`config.mk`:
```
export PLATFORM = asap7
export DESIGN_NAME = pipe_ctrl
export DESIGN_NICKNAME = d
export VERILOG_FILES = /design/src/rtl/pipe_ctrl_pkg.sv /design/src/rtl/pipe_ctrl.sv
export SDC_FILE = /design/constraint.sdc
export NUM_CORES = 1
export LEC_CHECK = 0
export BUFFER_PORTS_ARGS = -buffer_cell BUFx3_ASAP7_75t_R
export CAP_MARGIN = 20
export CORE_ASPECT_RATIO = 1.4
export CORE_MARGIN = 1
export CORE_UTILIZATION = 35
export CORNER = WC
export DETAILED_ROUTE_END_ITERATION = 10
export GPL_ROUTABILITY_DRIVEN = 1
export PLACE_DENSITY_LB_ADDON = 0.12
export SYNTH_ARGS = -nofsm -noshare
export SYNTH_HDL_FRONTEND = slang
export SYNTH_SLANG_ARGS = --single-unit
```
`constraint.sdc`:
```
# times in ps, capacitances in fF
create_clock -name clk -period 1160 [get_ports clk]
set_clock_uncertainty 15 [all_clocks]
set_input_delay 232 -clock clk [delete_from_list [all_inputs] [get_ports clk]]
set_output_delay 232 -clock clk [all_outputs]
set_load 2 [all_outputs]
```
`src/rtl/pipe_ctrl_pkg.sv`:
```
// Shared hold-level codes, FSM state encodings and default mul/div timeout for pipe_ctrl.
package pipe_ctrl_pkg;

    localparam int MULDIV_MAX_DEF = 66;
    localparam int CNT_W          = 7;

    // Hold levels: each pipeline register compares against its own threshold
    localparam logic [2:0] HOLD_RUN    = 3'd0;
    localparam logic [2:0] HOLD_PC     = 3'd1;
    localparam logic [2:0] HOLD_IFID   = 3'd2;
    localparam logic [2:0] HOLD_IDEX   = 3'd3;
    localparam logic [2:0] HOLD_EXMEM  = 3'd4;

    typedef enum logic [1:0] {
        ST_IDLE    = 2'd0,
        ST_FLUSH   = 2'd1,
        ST_MULDIV  = 2'd2,
        ST_BUSWAIT = 2'd3
    } state_t;

endpackage

```
`src/rtl/pipe_ctrl.sv`:
```
// Pipeline hazard controller: arbitrates jump flush, mul/div stall (with timeout),
// data-bus wait and load-use bubbles into a single hold level plus PC redirect.
module pipe_ctrl
    import pipe_ctrl_pkg::*;
#(
    parameter int MULDIV_MAX = MULDIV_MAX_DEF,
    parameter int HOLD_W     = 3
) (
    input  logic              clk,
    input  logic              rst,
    input  logic              jump_req_i,
    input  logic [63:0]       jump_addr_i,
    input  logic              load_use_i,
    input  logic              muldiv_start_i,
    input  logic              muldiv_done_i,
    input  logic              bus_wait_i,
    output logic [HOLD_W-1:0] pipe_hold_en_o,
    output logic              jump_en_o,
    output logic [63:0]       jump_addr_o,
    output logic [1:0]        state_o,
    output logic              timeout_o
);

    localparam logic [CNT_W-1:0] CNT_MAX = CNT_W'(MULDIV_MAX);
    localparam logic [CNT_W-1:0] CNT_SAT = '1;

    state_t             state_q, state_d;
    logic [CNT_W-1:0]   cnt_q, cnt_d;
    logic [63:0]        addr_q;
    logic [2:0]         level;

    always_ff @(posedge clk or posedge rst) begin
        if (rst) begin
            state_q <= ST_IDLE;
            cnt_q   <= '0;
            addr_q  <= '0;
        end else begin
            state_q <= state_d;
            cnt_q   <= cnt_d;
            if (jump_en_o) addr_q <= jump_addr_i;
        end
    end

    always_comb begin
        state_d   = state_q;
        cnt_d     = '0;
        level     = HOLD_RUN;
        jump_en_o = 1'b0;
        timeout_o = 1'b0;
        unique case (state_q)
            ST_IDLE: begin
                if (jump_req_i) begin
                    level     = HOLD_IDEX;
                    jump_en_o = 1'b1;
                    state_d   = ST_FLUSH;
                end else if (muldiv_start_i) begin
                    level   = HOLD_IDEX;
                    cnt_d   = CNT_W'(1);
                    state_d = ST_MULDIV;
                end else if (bus_wait_i) begin
                    level   = HOLD_EXMEM;
                    state_d = ST_BUSWAIT;
                end else if (load_use_i) begin
                    level = HOLD_IFID;
                end
            end
            ST_FLUSH: begin
                level   = HOLD_IDEX;
                state_d = ST_IDLE;
            end
            ST_MULDIV: begin
                if (muldiv_done_i) begin
                    state_d = ST_IDLE;
                end else if (cnt_q >= CNT_MAX) begin
                    // Unit never answered: release the pipe rather than deadlock
                    timeout_o = 1'b1;
                    state_d   = ST_IDLE;
                end else begin
                    level = bus_wait_i ? HOLD_EXMEM : HOLD_IDEX;
                    cnt_d = (cnt_q == CNT_SAT) ? cnt_q : cnt_q + CNT_W'(1);
                end
            end
            ST_BUSWAIT: begin
                if (bus_wait_i) level = HOLD_EXMEM;
                else            state_d = ST_IDLE;
            end
            default: state_d = ST_IDLE;
        endcase
    end

    assign pipe_hold_en_o = HOLD_W'(level);
    assign jump_addr_o    = jump_en_o ? jump_addr_i : addr_q;
    assign state_o        = state_q;

endmodule

```
* After elaboration in Yosys (flattened, before gate mapping) *
Index checks and enable logic that the tools add are counted.

operators by class
  add/subtract/negate cells = 1
  multipliers = 0
  div/mod/pow operators = 0
  magnitude comparators = 1
  equality and inequality tests = 8
  shift operators = 0
  muxes and demuxes = 28
  bitwise logic cells = 0
  reduce and logical (&&, ||, !) cells = 2

operator list
  kind                 count
  $mux 64              1
  $mux 3               7
  $mux 7               3
  $mux 2               7
  $pmux 7 s2           1
  $pmux 3 s4           1
  $ne 4x4->1 const B   2
  $pmux 2 s4           1
  $add 7x1->7 const B  1
  $eq 7x7->1 const B   1
  $ge 7x7->1 const B   1
  $mux 1               7
  $eq 2x2->1 const B   2
  $ne 3x3->1 const B   1
  $reduce_and 3->1     1
  $eq 2x1->1 const B   1
  $logic_not 2->1      1
  $ne 2x2->1 const B   1

word-level totals
  register bits = 73
  bits in latches = 0
  bits in writable memories = 0
  ROM bits = 0
  input port bits = 71
  output and inout port bits = 71
  memories = 0

* Longest topological paths before layout *
Gate-level depths: netlist of the first run.

  depth after elaboration = 5
  gate-level depth with buffers = 5
  depth with buffers taken out = 4

* Worst setup path before layout of the first run *
Ideal clock, no wire load.

  kind = input-to-output
  start point = in muldiv_done_i
  end point = out pipe_hold_en_o[2]
  arrival time = 410.8 ps
  required time = 913.0 ps
  slack = 502.2 ps
  stages = 5
  buffers on the path = 1
  cell sequence = INVx1 -> AND3x1 -> AO221x1 -> OA211x2 -> BUFx6f

between the ends
  word-level cells in the longest chain between the ends = 2

RTL lines
  what         line             source
  from (decl)  pipe_ctrl.sv:15  input logic muldiv_done_i,
  $mux 3       pipe_ctrl.sv:72  if (muldiv_done_i) begin
  $pmux 3 s4   pipe_ctrl.sv:50  unique case (state_q)
  to (decl)    pipe_ctrl.sv:17  output logic [HOLD_W-1:0] pipe_hold_en_o,

No other way between the ends.

* Final worst setup path of the first run *
  start point = in jump_req_i
  end point = out jump_addr_o[48]

between the ends
  word-level cells in the longest chain between the ends = 3

RTL lines
  what         line             source
  from (decl)  pipe_ctrl.sv:11  input logic jump_req_i,
  $mux 1       pipe_ctrl.sv:52  if (jump_req_i) begin
  $mux 1       pipe_ctrl.sv:50
  $mux 64      --
  to (decl)    pipe_ctrl.sv:19  output logic [63:0] jump_addr_o,

No other way between the ends.

==> impl_metrics.env, run 1 <==
export IMPL_hold_depth=2
export IMPL_max_clock_freq_mhz=1186
export IMPL_diodes=0
export IMPL_ys_ff_latch=73
export IMPL_grt_max_degree=57
export IMPL_timing_critical_path_cells="BUFx3 > AND3x4 > BUFx6f > NOR2x1 > AO21x1 > BUFx3"
export IMPL_die_w_um=11.60
export IMPL_start_util=0.3574
export IMPL_grt_pass1_vias=3200
export IMPL_cp_common_cell="BUFx3"
export IMPL_reg2reg_slack_ps=683
export IMPL_num_vias=3204
export IMPL_critPathCaptureType="output pin"
export IMPL_tns_ps=0
export IMPL_cts_max_level=3
export IMPL_cts_tree="built"
export IMPL_stdcell_count=581
export IMPL_ys_async_sr_fraction=1.000
export IMPL_path_class="in2out"
export IMPL_synth_cell_types=26
export IMPL_gp_congestion=0.5534
export IMPL_synthesis_area_um2=45.20
export IMPL_crit_arrival_ps=596
export IMPL_post_cts_setup_buffer_count=0
export IMPL_reg2reg_from="state_o[1]"
export IMPL_clock_sinks=73
export IMPL_ys_seq_area_frac=0.6123
export IMPL_period_needed_ps=843.4
export IMPL_vias_per_cell=5.515
export IMPL_grt_overflow_total=0
export IMPL_pin_count=142
export IMPL_grt_pass1_wl_mm=1.578
export IMPL_cp_slowest_stage_delay_ps=101
export IMPL_portBuffers=141
export IMPL_core_um2=126.5
export IMPL_rsz0062_at_grt="false"
export IMPL_synth_top_area_cell="DFFASRHQNx1"
export IMPL_max_slew_margin_rel=0.2910
export IMPL_rows=49
export IMPL_drt_initial_drc_count=81
export IMPL_p_per_area_nw_per_um2=4631
export IMPL_numCtsBuffers=9
export IMPL_synth_warning_count=1
export IMPL_m3_length_um=427
export IMPL_remaining_drc_errors=0
export IMPL_regToRegEndpoint="addr_q[36]"
export IMPL_dieArea_um2=179.2
export IMPL_yosysMostFrequentCell="DFFASRHQNx1"
export IMPL_final_layout_size_suffix_gt1_frac=0.3644
export IMPL_dp_hpwl_um=729.2
export IMPL_cts_clk_slew_worst_paths_ps=36
export IMPL_grtUsageTotal=0.06893
export IMPL_clkLatencyLatePin_ps=89
export IMPL_rr_worst_depth=3
export IMPL_start_kind="input pin"
export IMPL_required_ps=913
export IMPL_placed_cells=565
export IMPL_post_cts_resized=0
export IMPL_layout_worst_path_cycle_share=0.7270
export IMPL_synth_top_area_frac=0.6123
export IMPL_leakagePower_nw=605.8
export IMPL_cts_buffer_depth=2
export IMPL_synth_cells=267
export IMPL_min_to="addr_q[35]"
export IMPL_root_buffer="BUFx4"
export IMPL_fillers=683
export IMPL_peakVddDrop_uv=1054
export IMPL_wl_um=969
export IMPL_maxSlewViolCount=0
export IMPL_nets=549
export IMPL_area_delta_synth_final_pct=41.42
export IMPL_tightestPinTransition_ps=226.9
export IMPL_die_h_um=15.45
export IMPL_antenna_left=0
export IMPL_avgSynthCellArea_um2=0.1693
export IMPL_synth_area_leaders="DFFASRHQNx1 61%, AO21x1 13%, NOR2x1 13%"
export IMPL_wl_per_cell_um=1.668
export IMPL_drv_cap=0
export IMPL_finalPower_mw=0.2960
export IMPL_hold_buffers=0
export IMPL_synth_top_flop_cell="DFFASRHQNx1"
export IMPL_setup_violations=0
export IMPL_hold_viol=0
export IMPL_hold_start="addr_q[35]"
export IMPL_critPathMaxFanout=56
export IMPL_first_pass_iters=3
export IMPL_wirelength_m2_um=338
export IMPL_status="completed"
export IMPL_critPathSlowestCell="AND3x4"
export IMPL_wl_m4_um=105
export IMPL_synth_common_cells="73 x DFFASRHQNx1, 69 x AO21x1, 67 x NOR2x1, 9 x AND3x1"
export IMPL_hold_class="reg2reg"
==> cell type report <==
type,count,area (um^2),area share
Multi-Input combinational cell,169,15.32,0.2397
Inverter,8,0.4228,0.006615
Tap cell,98,2.858,0.04471
Timing Repair Buffer,144,12.67,0.1982
Clock buffer,15,1.691,0.02646
Sequential cell,73,27.67,0.4329
Tie cell,73,3.193,0.04995
Clock inverter,1,0.08748,0.001369
==> worst max path at each step <==
| stage | start | end | depth (start not counted) | slack, ps |
|---|---|---|---|---|
| after floorplan | muldiv_done_i | pipe_hold_en_o[2] | 5 | 502 |
| after global placement | jump_req_i | jump_addr_o[63] | 6 | 319 |
| after detailed placement | jump_req_i | jump_addr_o[51] | 6 | 317 |
| after CTS | jump_req_i | jump_addr_o[51] | 6 | 312 |
| after global routing | jump_req_i | jump_addr_o[55] | 6 | 300 |
| final | jump_req_i | jump_addr_o[48] | 6 | 317 |
==> state kept, by name (all words and copies together), names as in the netlist <==
register  flops
cnt_q         7
addr_q       64
state_o       2
==> critical path, delay by kind of cell <==
| family | cells | cell delay (ps) |
|---|---|---|
| simple gates | 2 | 135 |
| buf+inv | 3 | 153 |
| compound gates | 1 | 42 |
==> metal layers <==
| metal | GRT usage | vias to the layer above |
|---|---|---|
| M6 | 0 | 0 |
| M7 | 0 | - |
| M3 | 0.1247 | 190 |
| M5 | 0.04615 | 4 |
| M2 | 0.1357 | 1687 |
| M1 | - | 1230 |
| M4 | 0.03770 | 93 |
==> power by group <==
part | leakage, nW | internal, mW | total [mW] | switching [mW]
registers | 166 | 0.0941 | 0.107 | 0.0128
logic | 409 | 0.0768 | 0.149 | 0.0722
clock network | 29.9 | 0.0205 | 0.0395 | 0.0190
total | 606 | 0.191 | 0.296 | 0.104
==> through the flow <==
stage	setup WS, ps	utilization	cell area, um^2	hold slack (ps)
final	316.6	0.5055	63.92	93.24
after global routing	299.6	0.5055	63.92	95.69
after CTS	311.8	0.5055	63.92	94.08
after detailed placement	317.4	0.4914	62.14	93.23
after global placement	319.1	0.4914	62.14	93.57
after floorplan	502.2	-	48.35	88.70
==> placed cells by master (no fill, tap or decap), types with 2 or more instances in the layout <==
cell type | synthesis | final
BUFx2 | 7 | 4
INVx1 | 6 | 5
XOR2x2 | 2 | 2
OR3x1 | 3 | 3
OA211x2 | 2 | 2
DFFASRHQNx1 | 73 | 73
AND3x1 | 9 | 9
AND2x2 | 4 | 4
BUFx4 | 0 | 9
BUFx8 | 0 | 2
NOR2x1 | 67 | 67
TIEHIx1 | 1 | 73
INVx3 | 1 | 2
BUFx3 | 0 | 141
NAND2x1 | 3 | 3
AO21x1 | 69 | 69
==> logic make-up after synthesis <==
logic type | synth area share
compound gates | 0.1516
buf+inv | 0.04774
other cells | 0.0009677
xor+xnor | 0.007097
simple gates | 0.1803
flops | 0.6123
No activity file was read; power rests on OpenSTA's default activity.
==> inputs of run 2 (changes only) <==
clock period = 778 ps   (was 1160 ps; I/O delays follow)
==> run 2 against run 1 <==
Global-route usage about the same; cell count is 0.17% higher; die area did not move; largest cell class unchanged; largest power group unchanged.
==> impl_metrics.env, run 2 (synthesized netlist as in run 1, its figures left out) <==
export IMPL_final_cell_mix="142 x BUFx3, 73 x DFFASRHQNx1, 73 x TIEHIx1"
export IMPL_min_to="addr_q[21]"
export IMPL_grt_use_m3=0.1285
export IMPL_first_pass_iters=3
export IMPL_remaining_drc_errors=0
export IMPL_p_sw_frac=0.3556
export IMPL_cts_max_level=3
export IMPL_tns_ps=0
export IMPL_pwr_share_clk=0.135
export IMPL_numCtsBuffers=9
export IMPL_dieArea_um2=179.2
export IMPL_die_h_um=15.45
export IMPL_drt_initial_drc_count=101
export IMPL_use_m2=0.1322
export IMPL_final_layout_size_suffix_gt1_frac=0.3657
export IMPL_drv_cap=0
export IMPL_antenna_left=0
export IMPL_cts_tree="built"
export IMPL_tightestPinTransition_ps=249.6
export IMPL_setup_violations=0
export IMPL_cts_buffer_depth=2
export IMPL_largest_reg_flops=64
export IMPL_max_slew_margin_rel=0.2201
export IMPL_grt_pass1_wl_mm=1.576
export IMPL_pin_count=142
export IMPL_num_vias=3253
export IMPL_status="completed"
export IMPL_fillers=696
export IMPL_reg2reg_slack_ps=353
export IMPL_dp_hpwl_um=755.6
export IMPL_intPower_mw=0.2848
export IMPL_wl_um=998
export IMPL_post_cts_setup_buffer_count=0
export IMPL_regToRegEndpoint="addr_q[25]"
export IMPL_critPathCaptureType="output pin"
export IMPL_final_common_cell="BUFx3"
export IMPL_required_ps=607
export IMPL_m3_length_um=460
export IMPL_post_cts_resized=0
export IMPL_critPathMaxFanout=33
export IMPL_area_delta_synth_final_pct=41.84
export IMPL_p_per_area_nw_per_um2=6909
export IMPL_maxSlewViolCount=0
export IMPL_clkLatencyLatePin_ps=91
export IMPL_hold_class="in2reg"
export IMPL_gp_congestion=0.5463
export IMPL_crit_arrival_ps=524
export IMPL_core_um2=126.5
export IMPL_path_class="reg2out"
export IMPL_wl_m4_um=99
export IMPL_cts_clk_slew_worst_paths_ps=38
export IMPL_vias_per_cell=5.589
export IMPL_grt_overflow_total=0
export IMPL_hold_buffers=0
export IMPL_rows=49
export IMPL_finalPower_mw=0.4429
export IMPL_nets=551
export IMPL_start_kind="register"
export IMPL_layout_worst_path_cycle_share=0.8934
export IMPL_grtUsageTotal=0.06878
export IMPL_grt_max_degree=55
export IMPL_pwr_share_comb=0.504
export IMPL_seq_power_share=0.361
export IMPL_use_m4=0.03346
export IMPL_rr_worst_depth=4
export IMPL_portBuffers=141
export IMPL_wl_per_cell_um=1.715
export IMPL_hold_start="jump_addr_i[21]"
export IMPL_hold_viol=0
export IMPL_peakVddDrop_uv=1887
export IMPL_root_buffer="BUFx4"
export IMPL_rsz0062_at_grt="false"
export IMPL_hold_depth=2
export IMPL_grt_busiest_layer="M2"
export IMPL_p_sw_mw=0.1575
export IMPL_period_needed_ps=695.1
export IMPL_die_w_um=11.60
export IMPL_reg2reg_from="state_o[1]"
export IMPL_clock_sinks=73
export IMPL_start_util=0.3574
export IMPL_max_clock_freq_mhz=1439
export IMPL_leakagePower_nw=612.3
export IMPL_top_register="addr_q"
export IMPL_grt_pass1_vias=3276
export IMPL_wirelength_m2_um=338
export IMPL_diodes=0
-- run 2: cell types whose count changed in the layout (fill, tap and decap cells not counted), sizes merged --
cell / previous run / this run
INV: 9 / 11
BUF: 159 / 158
-- run 2: worst max-delay path by stage --
stage / cells past startpoint / from / end
3_5_place_dp: 6 / jump_req_i / jump_addr_o[11]
6_report: 5 / state_o[1] / jump_addr_o[25]
2_1_floorplan: 1 / rst / addr_q[0]
5_1_grt: 5 / state_o[1] / jump_addr_o[11]
4_1_cts: 5 / state_o[1] / jump_addr_o[11]
3_3_place_gp: 6 / jump_req_i / jump_addr_o[11]
-- run 2: per-stage QoR --
stage	hold slack, ps	util	std cells	cell area (um^2)	setup WS, ps
after global routing	69.73	0.5070	582	64.11	58.33
after floorplan	88.70	-	339	48.35	272.8
after global placement	93.25	0.4930	567	62.34	144.1
after CTS	73.03	0.5070	582	64.11	79.17
final	75.23	0.5070	582	64.11	82.91
after detailed placement	93.49	0.4930	567	62.34	139.4
-- run 2: worst max-delay path: stages, from the launching register on --
cell,delay (ps)
DFFASRHQNx1,130
AND3x4,105
BUFx5,89
NOR2x1,28
AO21x1,41
BUFx3,33
-- run 2: final cells by class --
class | count | area (um^2) | share of cell area
Timing Repair Buffer | 146 | 12.87 | 0.2008
Sequential cell | 73 | 27.67 | 0.4317
Multi-Input combinational cell | 169 | 15.32 | 0.2390
Clock inverter | 3 | 0.2624 | 0.004094
Clock buffer | 12 | 1.502 | 0.02343
Tap cell | 98 | 2.858 | 0.04458
Tie cell | 73 | 3.193 | 0.04981
Inverter | 8 | 0.4228 | 0.006595
-- run 2: routing by layer --
| layer | up-vias | share of wire |
|---|---|---|
| M5 | 2 | 0.099 |
| M3 | 199 | 0.46 |
| M4 | 95 | 0.099 |
| M1 | 1233 | - |
| M6 | 0 | 0 |
| M2 | 1724 | 0.34 |
| M7 | - | 0 |
-- run 2: power by group through the flow --
stage	registers [mW]	logic, mW	clock network, mW
2_1_floorplan	0.160	0.143	0
3_3_place_gp	0.162	0.224	0
3_5_place_dp	0.162	0.225	0
4_1_cts	0.160	0.226	0.0612
5_1_grt	0.162	0.235	0.0638
6_report	0.160	0.223	0.0600
==> inputs of run 3 (changes only) <==
CELL_PAD_IN_SITES_DETAIL_PLACEMENT = 0   (was not set)
CELL_PAD_IN_SITES_GLOBAL_PLACEMENT = 1   (was not set)
CORE_UTILIZATION = 25   (was 35)
==> run 3 against run 2 <==
Via count grew 1.1%; worst setup slack gained 4.6 ps; critical endpoint is now jump_addr_o[18]; wire length increased by 7.3%; critical path depth stayed put; flip-flop and latch count stayed put; non-clock buffer count unchanged; fmax grew 0.67%; register-to-register slack better by 3 ps; clock-buffer cell count shrank 1; sequential power about the same.
==> impl_metrics.env, run 3 (synthesized netlist as in run 1, its figures left out) <==
export IMPL_numCtsBuffers=9
export IMPL_grt_pass1_wl_mm=1.650
export IMPL_start_util=0.2557
export IMPL_critPathMaxFanout=34
export IMPL_grtUsageTotal=0.05544
export IMPL_drt_initial_drc_count=40
export IMPL_max_clock_freq_mhz=1448
export IMPL_grt_overflow_total=0
export IMPL_cts_tree="built"
export IMPL_crit_path_start="state_o[1]"
export IMPL_dieArea_um2=239.3
export IMPL_rows=58
export IMPL_drv_cap=0
export IMPL_diodes=0
export IMPL_seq_area_um2=27.67
export IMPL_start_kind="register"
export IMPL_cts_buffer_depth=2
export IMPL_wl_per_cell_um=1.785
export IMPL_wl_m4_um=85
export IMPL_timing_hold_ws_ps=74.55
export IMPL_cts_max_level=3
export IMPL_period_needed_ps=690.5
export IMPL_core_um2=176.7
export IMPL_leakagePower_nw=610.1
export IMPL_area_delta_synth_final_pct=42.77
export IMPL_maxSlewViolCount=0
export IMPL_hold_class="in2reg"
export IMPL_fillers=917
export IMPL_reg2reg_from="state_o[1]"
export IMPL_hold_buffers=0
export IMPL_critical_path_top_delay_family="flip-flops"
export IMPL_clock_sinks=73
export IMPL_die_w_um=13.36
export IMPL_largest_reg_flops=64
export IMPL_layout_worst_path_cycle_share=0.8875
export IMPL_pin_count=142
export IMPL_final_cell_mix="143 x BUFx3, 73 x DFFASRHQNx1, 73 x TIEHIx1"
export IMPL_die_h_um=17.91
export IMPL_p_per_area_nw_per_um2=6821
export IMPL_antenna_left=0
export IMPL_nets=551
export IMPL_status="completed"
export IMPL_vias_per_cell=5.480
export IMPL_grt_pass1_vias=3260
export IMPL_m3_length_um=500
export IMPL_post_cts_setup_buffer_count=0
export IMPL_tns_ps=0
export IMPL_grt_max_degree=49
export IMPL_root_buffer="BUFx4"
export IMPL_rsz0062_at_grt="false"
export IMPL_wirelength_m2_um=381
export IMPL_max_slew_margin_rel=0.2414
export IMPL_hold_viol=0
export IMPL_timing_critical_path_cells="AND3x4 > BUFx6f > NOR2x1 > AO21x1 > BUFx3"
export IMPL_wl_mm=1.071
export IMPL_tightestPinTransition_ps=242.8
export IMPL_critPathCaptureType="output pin"
export IMPL_critPathSlowestCell="DFFASRHQNx1"
export IMPL_peakVddDrop_uv=2544
export IMPL_cp_slowest_stage_delay_ps=131
export IMPL_portBuffers=141
export IMPL_remaining_drc_errors=0
export IMPL_hold_start="jump_addr_i[40]"
export IMPL_top_register="addr_q"
export IMPL_path_class="reg2out"
export IMPL_num_vias=3288
export IMPL_final_common_cell="BUFx3"
export IMPL_path_buf_inv=2
export IMPL_post_cts_resized=0
export IMPL_first_pass_iters=2
export IMPL_gp_congestion=0.5150
export IMPL_crit_arrival_ps=520
export IMPL_clkLatencyLatePin_ps=91
export IMPL_cts_clk_slew_worst_paths_ps=37
export IMPL_setup_violations=0
export IMPL_multi_input_area_um2=15.32
export IMPL_required_ps=607
export IMPL_dp_hpwl_um=821.8
export IMPL_final_layout_size_suffix_gt1_frac=0.3657
## run 3: changes by cell type in the layout (fill, tap and decap cells not counted), sizes merged
| cell | change |
|---|---|
| INV | +1 |
| BUF | -1 |
## run 3: through the flow
step,setup WS [ps],power [mW],cells,util,instance area (um^2)
floorplan,272.8,0.3033,339,-,48.35
global placement,150.3,0.3899,585,0.3560,62.91
detailed placement,150.5,0.3899,585,0.3560,62.91
CTS,88.25,0.4462,600,0.3651,64.53
global route,63.75,0.4584,600,0.3651,64.53
finish,87.52,0.4402,600,0.3651,64.53
## run 3: power breakdown
| group | internal [mW] | switching [mW] |
|---|---|---|
| logic | 0.115 | 0.109 |
| clock network | 0.0257 | 0.0304 |
| registers | 0.140 | 0.0194 |
| total | 0.281 | 0.158 |
## run 3: cell type report
cell class	instances	share of cell area
flip-flops and latches	73	0.4288
multi-input cells	169	0.2375
repair buffers	146	0.2002
well taps	116	0.05242
tie cells	73	0.04948
clock buffers	11	0.02011
inverters	8	0.006552
clock inverters	4	0.004971
## run 3: per-layer routing
metal  share of wire  track usage  vias up
M5             0.095      0.03901        0
M7                 0            0        -
M4             0.079      0.02535       92
M6                 0            0        0
M1                 -            -     1233
M2              0.36       0.1078     1760
M3              0.47       0.1038      203
## run 3: final timing paths
path | end | slack [ps] | cells after the start
min in group asynchronous | addr_q[38] | 83 | 2
hold / removal | addr_q[40] | 75 | 2
setup reg to reg | addr_q[26] | 356 | 4
max in group asynchronous | addr_q[4] | 490 | 3
hold reg to reg | cnt_q[4] | 93 | 2
setup / recovery | jump_addr_o[18] | 88 | 5
